This design was run with modified .lib files in place of the original ASAP7 PDK's. Gate delays, capacitances and power were changed (see the excerpt below), so these are not the results of the original ASAP7. The PDK's .lef, .gds and wire RC files are unchanged.

===== src/rtl/uart_pkg.sv =====
// Shared UART types: arbiter state encoding and the byte width of the TX channel.
package uart_pkg;

    localparam int UART_DATA_W = 8;

    typedef enum logic {
        ARB_IDLE,
        ARB_BUSY
    } uart_arb_state_t;

endpackage


===== src/rtl/uart_rr_pick.sv =====
// Combinational round-robin pick: first asserted request scanning last_ptr+1, last_ptr+2, ... mod NREQ.
module uart_rr_pick #(
    parameter int NREQ = 2,
    parameter int IW   = $clog2(NREQ)
) (
    input  logic [NREQ-1:0] req,
    input  logic [IW-1:0]   last_ptr,
    output logic [NREQ-1:0] onehot,
    output logic [IW-1:0]   idx,
    output logic            any
);

    logic [IW-1:0] k;

    always_comb begin
        onehot = '0;
        idx    = '0;
        any    = 1'b0;
        k      = '0;
        // Offsets start at 1 so the previous owner is considered last.
        for (int i = 1; i <= NREQ; i++) begin
            k = IW'((int'(last_ptr) + i) % NREQ);
            if (!any && req[k]) begin
                any       = 1'b1;
                onehot[k] = 1'b1;
                idx       = k;
            end
        end
    end

endmodule


===== src/rtl/uart_tx_arbiter.sv =====
// Packet-granular round-robin sharing of uart_core's TX byte channel between NREQ requesters.
// Define UART_ARB_TIMEOUT_EN to force release of an owner that stalls mid-packet for TIMEOUT_CYC cycles.
module uart_tx_arbiter
    import uart_pkg::*;
#(
    parameter int NREQ        = 2,
    parameter int TIMEOUT_CYC = 65535
) (
    input  logic                        clk,
    input  logic                        rst_n,
    input  logic [NREQ-1:0]             req_valid,
    input  logic [NREQ*UART_DATA_W-1:0] req_data,
    input  logic [NREQ-1:0]             req_last,
    output logic [NREQ-1:0]             req_ready,
    output logic                        tx_valid,
    output logic [UART_DATA_W-1:0]      tx_data,
    input  logic                        tx_ready,
    output logic [NREQ-1:0]             grant,
    output logic                        busy,
    output logic                        timeout_pulse
);

    localparam int IW = $clog2(NREQ);

    uart_arb_state_t state, state_nxt;

    logic [NREQ-1:0] grant_q;
    logic [IW-1:0]   owner_q;
    logic [IW-1:0]   last_ptr_q;

    logic [NREQ-1:0] pick_onehot;
    logic [IW-1:0]   pick_idx;
    logic            pick_any;

    logic owner_valid;
    logic handshake;
    logic pkt_end;
    logic to_hit;
    logic release_grant;

    uart_rr_pick #(
        .NREQ (NREQ)
    ) u_pick (
        .req      (req_valid),
        .last_ptr (last_ptr_q),
        .onehot   (pick_onehot),
        .idx      (pick_idx),
        .any      (pick_any)
    );

    assign owner_valid   = req_valid[owner_q];
    assign handshake     = (state == ARB_BUSY) && owner_valid && tx_ready;
    assign pkt_end       = handshake && req_last[owner_q];
    assign release_grant = pkt_end || to_hit;

    always_ff @(posedge clk or negedge rst_n) begin
        if (!rst_n) begin
            state <= ARB_IDLE;
        end else begin
            state <= state_nxt;
        end
    end

    always_comb begin
        state_nxt = state;
        case (state)
            ARB_IDLE: if (pick_any)      state_nxt = ARB_BUSY;
            ARB_BUSY: if (release_grant) state_nxt = ARB_IDLE;
        endcase
    end

    // Ownership is latched in IDLE and only dropped at packet end or forced release.
    always_ff @(posedge clk or negedge rst_n) begin
        if (!rst_n) begin
            grant_q    <= '0;
            owner_q    <= '0;
            last_ptr_q <= IW'(NREQ - 1);
        end else if (state == ARB_IDLE) begin
            if (pick_any) begin
                grant_q <= pick_onehot;
                owner_q <= pick_idx;
            end
        end else if (release_grant) begin
            grant_q    <= '0;
            last_ptr_q <= owner_q;
        end
    end

    always_comb begin
        tx_valid  = 1'b0;
        tx_data   = '0;
        req_ready = '0;
        busy      = 1'b0;
        if (state == ARB_BUSY) begin
            busy      = 1'b1;
            tx_valid  = owner_valid;
            tx_data   = req_data[owner_q*UART_DATA_W +: UART_DATA_W];
            req_ready = grant_q & {NREQ{tx_ready}};
        end
    end

    assign grant = grant_q;

`ifdef UART_ARB_TIMEOUT_EN
    localparam int CW = $clog2(TIMEOUT_CYC + 1);

    logic [CW-1:0] to_cnt_q;

    // Counts consecutive owner-idle BUSY cycles; hit fires on the TIMEOUT_CYC-th one.
    always_ff @(posedge clk or negedge rst_n) begin
        if (!rst_n) begin
            to_cnt_q <= '0;
        end else if (state == ARB_IDLE || handshake) begin
            to_cnt_q <= '0;
        end else if (!owner_valid) begin
            to_cnt_q <= to_cnt_q + 1'b1;
        end
    end

    assign to_hit        = (state == ARB_BUSY) && !owner_valid && (to_cnt_q == CW'(TIMEOUT_CYC - 1));
    assign timeout_pulse = to_hit;
`else
    localparam logic TO_CFG_OK = (TIMEOUT_CYC >= 1);

    assign to_hit        = 1'b0;
    assign timeout_pulse = 1'b0 & TO_CFG_OK;
`endif

endmodule


===== config.mk =====
export PLATFORM = asap7
export DESIGN_NAME = uart_tx_arbiter
export DESIGN_NICKNAME = d
export VERILOG_FILES = /design/src/rtl/uart_pkg.sv /design/src/rtl/uart_rr_pick.sv /design/src/rtl/uart_tx_arbiter.sv
export SDC_FILE = /design/constraint.sdc
export NUM_CORES = 1
export LEC_CHECK = 0
export ABC_AREA = 1
export BUFFER_PORTS_ARGS = -buffer_cell BUFx2_ASAP7_75t_R
export CAP_MARGIN = 30
export CELL_PAD_IN_SITES_DETAIL_PLACEMENT = 2
export CELL_PAD_IN_SITES_GLOBAL_PLACEMENT = 2
export CORE_ASPECT_RATIO = 1.5
export CORE_MARGIN = 1
export CORE_UTILIZATION = 22
export CORNER = WC
export CTS_BUF_LIST = BUFx8_ASAP7_75t_R
export CTS_CLUSTER_SIZE = 12
export DETAILED_ROUTE_END_ITERATION = 8
export PLACE_DENSITY_LB_ADDON = 0.3
export SKIP_LAST_GASP = 1
export SLEW_MARGIN = 0
export SYNTH_ARGS = -nofsm -noshare
export SYNTH_HDL_FRONTEND = slang
export SYNTH_SLANG_ARGS = --single-unit
export TNS_END_PERCENT = 50
export WC_NLDM_LIB_FILES = /design/modified/asap7sc7p5t_AO_RVT_SS_nldm_211120.lib /design/modified/asap7sc7p5t_INVBUF_RVT_SS_nldm_220122.lib /design/modified/asap7sc7p5t_OA_RVT_SS_nldm_211120.lib /design/modified/asap7sc7p5t_SIMPLE_RVT_SS_nldm_211120.lib /design/modified/asap7sc7p5t_SEQ_RVT_SS_nldm_220123.lib

===== constraint.sdc =====
# times in ps, capacitances in fF
create_clock -name clk -period 410 [get_ports clk]
set_input_delay 61.5 -clock clk [delete_from_list [all_inputs] [get_ports clk]]
set_output_delay 61.5 -clock clk [all_outputs]
set_load 2 [all_outputs]

===== asap7_excerpts/config.mk =====
# Some lines of asap7/config.mk
# The design's config.mk overrides what is set with ?=.
export DONT_USE_CELLS          = *x1p*_ASAP7* *xp*_ASAP7*
export DONT_USE_CELLS          += SDF* ICG*
export PLACE_DENSITY ?= 0.60
export MIN_ROUTING_LAYER       ?= M2
export MIN_CLK_ROUTING_LAYER   ?= M4
export MAX_ROUTING_LAYER       ?= M7

===== asap7_excerpts/tech.lef =====
# Some lines of asap7/lef/asap7_tech_1x_201209.lef
LAYER M2
  TYPE ROUTING ;
  DIRECTION HORIZONTAL ;
  WIDTH 0.018 ;
  PITCH 0.045 0.036 ;
END M2
LAYER M3
  TYPE ROUTING ;
  DIRECTION VERTICAL ;
  PITCH 0.036 ;
  WIDTH 0.018 ;
END M3
LAYER M4
  TYPE ROUTING ;
  DIRECTION HORIZONTAL ;
  PITCH 0.048 ;
  WIDTH 0.024 ;
END M4
LAYER M5
  TYPE ROUTING ;
  DIRECTION VERTICAL ;
  PITCH 0.048 ;
  WIDTH 0.024 ;
END M5
LAYER M6
  TYPE ROUTING ;
  DIRECTION HORIZONTAL ;
  PITCH 0.064 ;
  WIDTH 0.032 ;
END M6
LAYER M7
  TYPE ROUTING ;
  DIRECTION VERTICAL ;
  PITCH 0.064 ;
  WIDTH 0.032 ;
  TYPE ROUTING ;
  DIRECTION VERTICAL ;
END M7
# Some lines of asap7/lef/asap7sc7p5t_28_R_1x_220121a.lef
SITE asap7sc7p5t
  CLASS CORE ;
  SIZE 0.054 BY 0.270 ;
END asap7sc7p5t

===== asap7_excerpts/setRC.tcl =====
# Some lines of asap7/setRC.tcl
# Resistance in kohm and capacitance in fF, per um of wire. Final timing uses extracted values instead.
set_layer_rc -layer M2 -resistance 4.62311E-02 -capacitance 1.84542E-01
set_layer_rc -layer M3 -resistance 3.63251E-02 -capacitance 1.53955E-01
set_layer_rc -layer M4 -resistance 2.03083E-02 -capacitance 1.89434E-01
set_layer_rc -layer M5 -resistance 1.93005E-02 -capacitance 1.71593E-01
set_layer_rc -layer M6 -resistance 1.18619E-02 -capacitance 1.76146E-01
set_layer_rc -layer M7 -resistance 1.25311E-02 -capacitance 1.47030E-01
set_wire_rc -signal -resistance 3.23151E-02 -capacitance 1.73323E-01
set_wire_rc -clock -resistance 5.13971E-02 -capacitance 1.44549E-01

===== asap7_excerpts/modified/cells.lib =====
/* modified .lib: these are not the original PDK's values */
/* An excerpt, not the whole library; the values are the modified ones that the flow read. It holds,
   for a selection of cell families, the type with the most instances after synthesis. It also
   covers part of the worst setup path after synthesis. Delay tables are given for some arcs of that
   path, cut to the rows and columns near its slews and loads. Of an arc's conditions, only those
   that set its delay on the path are kept. The other tables are samples, cut to their first index
   points. Units and nominal conditions, the same in each file, are given once. Other cells,
   attributes and tables are omitted. */
/* /design/modified/asap7sc7p5t_AO_RVT_SS_nldm_211120.lib (modified) */
library (asap7sc7p5t_AO_RVT_SS_nldm_211120) {
  delay_model : table_lookup;
  capacitive_load_unit (1,ff);
  leakage_power_unit : "1pW";
  time_unit : "1ps";
  voltage_unit : "1V";
  nom_voltage : 0.63;
  lu_table_template (delay_template_7x7_x1) {
    variable_1 : input_net_transition;
    variable_2 : total_output_net_capacitance;
  }
  power_lut_template (power_template_7x7_x1) {
    variable_1 : input_transition_time;
    variable_2 : total_output_net_capacitance;
  }
  cell (AOI21x1_ASAP7_75t_R) {
    area : 0.11664;
    leakage_power () {
      value : 1772.59;
    }
    pin (Y) {
      direction : output;
      function : "(!A1 * !B) + (!A2 * !B)";
      timing () {
        related_pin : "A1";
        timing_sense : negative_unate;
        timing_type : combinational;
        cell_rise (delay_template_7x7_x1) {
          index_1 ("5, 10");
          index_2 ("0.36, 0.72");
          values ( \
            "9.6356, 11.6022", \
            "10.5867, 12.5676" \
          );
        }
      }
      internal_power () {
        related_pin : "B";
        when : "(!A1 * !A2)";
        rise_power (power_template_7x7_x1) {
          index_1 ("5, 10, 20");
          index_2 ("0.36, 0.72, 1.44");
          values ( \
            "0.23075, 0.233575, 0.236324", \
            "0.226773, 0.228272, 0.232161", \
            "0.222183, 0.223659, 0.225377" \
          );
        }
      }
    }
    pin (A1) {
      direction : input;
      capacitance : 1.1221;
    }
    pin (A2) {
      direction : input;
      capacitance : 0.965034;
    }
    pin (B) {
      direction : input;
      capacitance : 1.16232;
    }
  }
}
/* /design/modified/asap7sc7p5t_INVBUF_RVT_SS_nldm_220122.lib (modified) */
library (asap7sc7p5t_INVBUF_RVT_SS_nldm_211120) {
  lu_table_template (delay_template_7x7_x1) {
    variable_1 : input_net_transition;
    variable_2 : total_output_net_capacitance;
  }
  cell (BUFx3_ASAP7_75t_R) {
    area : 0.08748;
    leakage_power () {
      value : 3394.62;
    }
    pin (Y) {
      direction : output;
      function : "A";
      timing () {
        related_pin : "A";
        timing_sense : positive_unate;
        timing_type : combinational;
        cell_rise (delay_template_7x7_x1) {
          index_1 ("40, 80");
          index_2 ("5.76, 11.52, 23.04");
          values ( \
            "50.048, 64.3308, 92.4053", \
            "61.3861, 75.778, 103.752" \
          );
        }
      }
    }
    pin (A) {
      direction : input;
      capacitance : 0.711125;
    }
  }
  cell (INVx1_ASAP7_75t_R) {
    area : 0.04374;
    leakage_power () {
      value : 1004.16;
    }
    pin (Y) {
      direction : output;
      function : "!A";
      timing () {
        related_pin : "A";
        timing_sense : negative_unate;
        timing_type : combinational;
        cell_rise (delay_template_7x7_x1) {
          index_1 ("80, 160");
          index_2 ("1.44, 2.88, 5.76");
          values ( \
            "54.0023, 74.886, 105.808", \
            "71.7915, 100.972, 144.331" \
          );
        }
      }
    }
    pin (A) {
      direction : input;
      capacitance : 0.526677;
    }
  }
}
/* /design/modified/asap7sc7p5t_OA_RVT_SS_nldm_211120.lib (modified) */
library (asap7sc7p5t_OA_RVT_SS_nldm_211120) {
  lu_table_template (delay_template_7x7_x1) {
    variable_1 : input_net_transition;
    variable_2 : total_output_net_capacitance;
  }
  power_lut_template (power_template_7x7_x1) {
    variable_1 : input_transition_time;
    variable_2 : total_output_net_capacitance;
  }
  cell (OA21x2_ASAP7_75t_R) {
    area : 0.10206;
    leakage_power () {
      value : 2420.81;
    }
    pin (Y) {
      direction : output;
      function : "(A1 * B) + (A2 * B)";
      timing () {
        related_pin : "B";
        timing_sense : positive_unate;
        timing_type : combinational;
        when : "(A1 * !A2)";
        cell_rise (delay_template_7x7_x1) {
          index_1 ("10, 20, 40, 80");
          index_2 ("1.44, 2.88");
          values ( \
            "32.408, 38.1329", \
            "34.8856, 40.6215", \
            "39.7856, 45.5181", \
            "47.9572, 53.8568" \
          );
        }
      }
      internal_power () {
        related_pin : "B";
        when : "(!A1 * A2)";
        rise_power (power_template_7x7_x1) {
          index_1 ("5, 10");
          index_2 ("1.44, 2.88");
          values ( \
            "0.211987, 0.2213", \
            "0.209021, 0.218005" \
          );
        }
      }
    }
    pin (A1) {
      direction : input;
      capacitance : 0.569436;
    }
    pin (A2) {
      direction : input;
      capacitance : 0.602646;
    }
    pin (B) {
      direction : input;
      capacitance : 0.590085;
    }
  }
}
/* /design/modified/asap7sc7p5t_SIMPLE_RVT_SS_nldm_211120.lib (modified) */
library (asap7sc7p5t_SIMPLE_RVT_SS_nldm_211120) {
  lu_table_template (delay_template_7x7_x1) {
    variable_1 : input_net_transition;
    variable_2 : total_output_net_capacitance;
  }
  cell (AND3x1_ASAP7_75t_R) {
    area : 0.08748;
    leakage_power () {
      value : 1809.36;
    }
    pin (Y) {
      direction : output;
      function : "(A * B * C)";
      timing () {
        related_pin : "A";
        timing_sense : positive_unate;
        timing_type : combinational;
        cell_rise (delay_template_7x7_x1) {
          index_1 ("5, 10, 20");
          index_2 ("0.72, 1.44");
          values ( \
            "35.9229, 42.4578", \
            "37.2789, 43.7753", \
            "40.3871, 46.9026" \
          );
        }
      }
    }
    pin (A) {
      direction : input;
      capacitance : 0.565128;
    }
    pin (B) {
      direction : input;
      capacitance : 0.526467;
    }
    pin (C) {
      direction : input;
      capacitance : 0.525653;
    }
  }
  cell (NOR2x1_ASAP7_75t_R) {
    area : 0.08748;
    leakage_power () {
      value : 1447.21;
    }
    pin (Y) {
      direction : output;
      function : "(!A * !B)";
      timing () {
        related_pin : "A";
        timing_sense : negative_unate;
        timing_type : combinational;
        cell_rise (delay_template_7x7_x1) {
          index_1 ("5, 10, 20");
          index_2 ("0.72, 1.44, 2.88");
          values ( \
            "15.3392, 20.4543, 30.5729", \
            "17.1345, 22.2875, 32.4477", \
            "20.2424, 25.434, 35.6559" \
          );
        }
      }
    }
    pin (A) {
      direction : input;
      capacitance : 0.959009;
    }
    pin (B) {
      direction : input;
      capacitance : 0.974767;
    }
  }
  cell (TIEHIx1_ASAP7_75t_R) {
    area : 0.04374;
    leakage_power () {
      value : 1.6025;
    }
    pin (H) {
      direction : output;
      function : "1";
    }
  }
}
/* /design/modified/asap7sc7p5t_SEQ_RVT_SS_nldm_220123.lib (modified) */
library (asap7sc7p5t_SEQ_RVT_SS_nldm_220123) {
  lu_table_template (delay_template_7x7) {
    variable_1 : input_net_transition;
    variable_2 : total_output_net_capacitance;
  }
  power_lut_template (passive_power_template_7x1) {
    variable_1 : input_transition_time;
  }
  cell (DFFASRHQNx1_ASAP7_75t_R) {
    area : 0.37908;
    leakage_power () {
      value : 5205.71;
    }
    pin (QN) {
      direction : output;
      function : "IQN";
      timing () {
        related_pin : "CLK";
        timing_sense : non_unate;
        timing_type : rising_edge;
        cell_fall (delay_template_7x7) {
          index_1 ("5, 10");
          index_2 ("1.44, 2.88, 5.76, 11.52");
          values ( \
            "117.505, 136.101, 163.022, 205.814", \
            "119.933, 138.532, 165.435, 208.274" \
          );
        }
      }
    }
    pin (CLK) {
      direction : input;
      capacitance : 0.559837;
      internal_power () {
        when : "(!D * !RESETN * !SETN * !QN)";
        rise_power (passive_power_template_7x1) {
          index_1 ("5, 10");
          values ( \
            "0.263212, 0.261263" \
          );
        }
      }
    }
    pin (D) {
      direction : input;
      capacitance : 0.680876;
    }
    pin (RESETN) {
      direction : input;
      capacitance : 0.908192;
    }
    pin (SETN) {
      direction : input;
      capacitance : 1.32407;
    }
    ff (IQN,IQNN) {
      clear : "!SETN";
      clocked_on : "CLK";
      next_state : "!D";
      preset : "!RESETN";
    }
  }
}

# results with the modified .lib
* The excerpt's cells in the synthesized netlist
** Cells by type
- OA21x2 :: number 16, area 1.633 sq um
- INVx1 :: number 8, area 0.350 sq um
- DFFASRHQNx1 :: number 5, area 1.895 sq um
- AOI21x1 :: number 5, area 0.583 sq um
- AND3x1 :: number 2, area 0.175 sq um
- BUFx3 :: number 2, area 0.175 sq um
- NOR2x1 :: number 2, area 0.175 sq um
- TIEHIx1 :: number 1, area 0.044 sq um
- types not in the excerpt (8) :: number 14, area 1.283 sq um
- all cells :: number 55, area 6.313 sq um

* Worst setup path after synthesis, arc by arc
No wires, ideal clock.
** Launch
- Path type :: flip-flop to output port
- Launch clock arrival :: 0.0 ps
** Arcs
- DFFASRHQNx1 :: timing arc CLK -> QN, edges rise -> fall, input slew 0.0 ps, fanout 6, load 4.02 fF, cell delay 144.3 ps, output arrival 144.3 ps
- INVx1 :: timing arc A -> Y, edges fall -> rise, input slew 92.7 ps, fanout 3, load 1.87 fF, cell delay 63.5 ps, output arrival 207.9 ps
- BUFx3 :: timing arc A -> Y, edges rise -> rise, input slew 77.1 ps, fanout 10, load 7.22 fF, cell delay 64.2 ps, output arrival 272.1 ps
- OA21x2 :: timing arc B -> Y, edges rise -> rise, input slew 47.0 ps, fanout 1, load 0.59 fF, cell delay 37.8 ps, output arrival 309.9 ps
- OA21x2 :: timing arc B -> Y, edges rise -> rise, input slew 14.0 ps, fanout 1, load 2.00 fF, cell delay 35.6 ps, output arrival 345.5 ps
** End of the path
- Arrival time :: 345.5 ps
- Required time :: 348.5 ps
- Setup slack :: 3.0 ps

# results with the modified .lib
==> results.toml <==
[pwr]
power_density_mw_per_mm2 = 16560
comb_power_share_pct = 65.6
swShare_pct = 29.30
ir_drop_mv = 3.580
intPower_uw = 135.9
seqPwrFrac_pct = 13.9
totalPowerFinal_uw = 192.4
p_switching_uw = 56.39
p_leak_uw = 0.1373
clockPowerShare_pct = 20.5

[final_layout]
finish.net_count = 129
drive_above_1_share_pct = 66.67
final_util_pct = 41.51
diodes = 0
syn_to_final_growth_pct = 84.07

[timing]
tns_ps = -265.7
setup_violations = 11
fin_skew_ps = 1.354
max_freq_ghz = 2.269
worst_slew_margin_rel_pct = 70.80
fin_crit_ps = 440.7
worst_pin_slew_ps = 93.44
finalMaxSlewViolations = 0
fin_ws_ps = -30.72
rsz0062_at_grt = "yes"
hold_viol = 0
fin_crit_sh_pct = 107.5
hold_ws_ps = 11.20

[cts]
cts_tree = "done"
cts_made_buffers = 3
cts_root_buf = "BUFx8"
cts_max_path_buffers = 2
clock-sinks = 5
insertion_delay_ps = 67
clkTransAtPathRegs_ps = 17
cts_htree_levels = 1

[floorplan]
top_level_ports = 38
core_area_um2 = 27.99
rows = 24
die_w_um = 6.373
die-height_um = 8.560
die_area_um2 = 54.55
start_util_pct = 22.55

[logic_synthesis]
avgSynthCellArea_um2 = 0.1148
synth-seq-area-share_pct = 30.02
syn_inst = 55
netlist_area_um2 = 6.313
ys_types = 16
ys.warnings.count = 1
synth.ff_latch_count = 5

[run_status]
status = "complete, but fails checks"
violations = "negative setup slack"

[worst_setup_path]
required_ps = 349
rr_startpoint = "owner_q"
crit_end = "tx_data[0]"
critPathLaunch = "state"
worstPathArrival_ps = 379
reg2reg_slack_ps = 13
crit_path_max_fanout = 12
crit_type = "reg2out"
end_kind = "output port"
reg2reg_depth = 6
worstSetupStartpointType = "register"
rr_endpoint = "last_ptr_q"

[placement]
io_buffers = 36
detailed_place_hpwl_um = 181.1
place_ws_ps = 33.33
place.gp.congestion = 0.4835

[global_route]
first_global_vias = 762
grt_first_pass_wirelength_um = 338
overflow = 0
grt_usage_pct = 4.944
grt_max_degree = 13

[worst_hold_path]
hold_class = "in2async"

[run]
max_cap_viol_count = 0

[detailed_routing]
drt-pass1-iter-count = 2
avgViaCountPerCell = 4.464
dr.first_iter.drc_count = 5
routed_wl_um = 213
wire_per_inst_um = 1.392
vias = 683
drc = 0
drtAntennaViolNets = 0
## layer usage
| metal | routed length, µm | global-route usage, % |
|---|---|---|
| M7 | 0 | 0 |
| M6 | 0 | 0 |
| M5 | 25 | 4.042 |
| M4 | 11 | 1.293 |
| M3 | 110 | 10.07 |
| M2 | 65 | 8.693 |
## logic make-up after synthesis
group                  count (synthesis)  synth area share (%)
AO/OA/AOI/OAI                         30                 50.35
AND/OR/NAND/NOR                        5                 6.928
other                                  2                 1.386
flip-flops                             5                 30.02
buffers and inverters                 13                 11.32
## cell usage after synthesis
master / number / area [µm²]
AOI21x1: 5 / 0.5832
INVx2: 2 / 0.1166
INVx1: 8 / 0.3499
AO21x1: 5 / 0.4374
AND2x2: 1 / 0.08748
BUFx3: 2 / 0.1750
NOR2x1: 2 / 0.1750
AND3x1: 2 / 0.1750
DFFASRHQNx1: 5 / 1.895
TIEHIx1: 1 / 0.04374
OA211x2: 2 / 0.2333
OA21x2: 16 / 1.633
BUFx2: 1 / 0.07290
OAI21x1: 1 / 0.1166
TIELOx1: 1 / 0.04374
AOI211x1: 1 / 0.1750
## sequential cells by signal, indices dropped and copies added, names as in the netlist
register	cells
grant	2
state	1
owner_q	1
last_ptr_q	1
## final cells by class
class	instances	area, µm²
Multi-Input combinational cell	35	3.616
Sequential cell	5	1.895
Tie cell	6	0.2624
Clock inverter	1	0.04374
Inverter	10	0.4811
Tap cell	48	1.400
Clock buffer	3	0.5249
Timing Repair Buffer	45	3.397
Fill cell	217	16.37
## critical path: stages, from the launching register on
cell and delay [ps]:
DFFASRHQNx1 129, INVx2 35, BUFx6f 45, OA21x2 35
OA21x2 31, BUFx2 36
## cell usage in the layout, fill, tap and decap left out, drive strengths merged
cell,instances
DFFASRHQN,5
AND2,1
AOI21,5
TIEHI,5
INV,11
OA21,16
AO21,5
AOI211,1
AND3,2
BUF,48
OAI21,1
OA211,2
NOR2,2
TIELO,1
## worst min path at each step
| stage | from | depth (start not counted) | end | slack, ps |
|---|---|---|---|---|
| final | rst_n | 2 | owner_q | 11 |
| after global routing | rst_n | 2 | state | 12 |
| after CTS | rst_n | 2 | owner_q | 10 |
| after detailed placement | rst_n | 1 | grant[0] | 55 |
| after global placement | rst_n | 1 | grant[0] | 55 |
| after floorplan | rst_n | 0 | last_ptr_q | 5 |
## power by group through the flow
stage / Clock, µW / Combinational [µW] / Sequential, µW
3_5_place_dp: 0 / 118 / 26.7
6_report: 39.4 / 126 / 26.8
5_1_grt: 40.3 / 132 / 27.1
4_1_cts: 39.6 / 126 / 26.8
2_1_floorplan: 0 / 76.7 / 28.5
3_3_place_gp: 0 / 117 / 26.5
## metrics by stage
step	instance area, µm²	std cells
CTS	11.55	152
finish	11.62	153
detailed placement	10.63	144
floorplan	6.488	59
global placement	10.63	144
global route	11.62	153
## timing repair
action                                  in CTS  in global routing
pin swaps                                    1                  0
gates resized for setup                      4                  0
hold buffers                                 1                  0
endpoints found under the hold margin        5                  0
endpoints found under the setup margin      11                 13
setup buffers                                3                  1
Power figures use the tool's default switching activity.
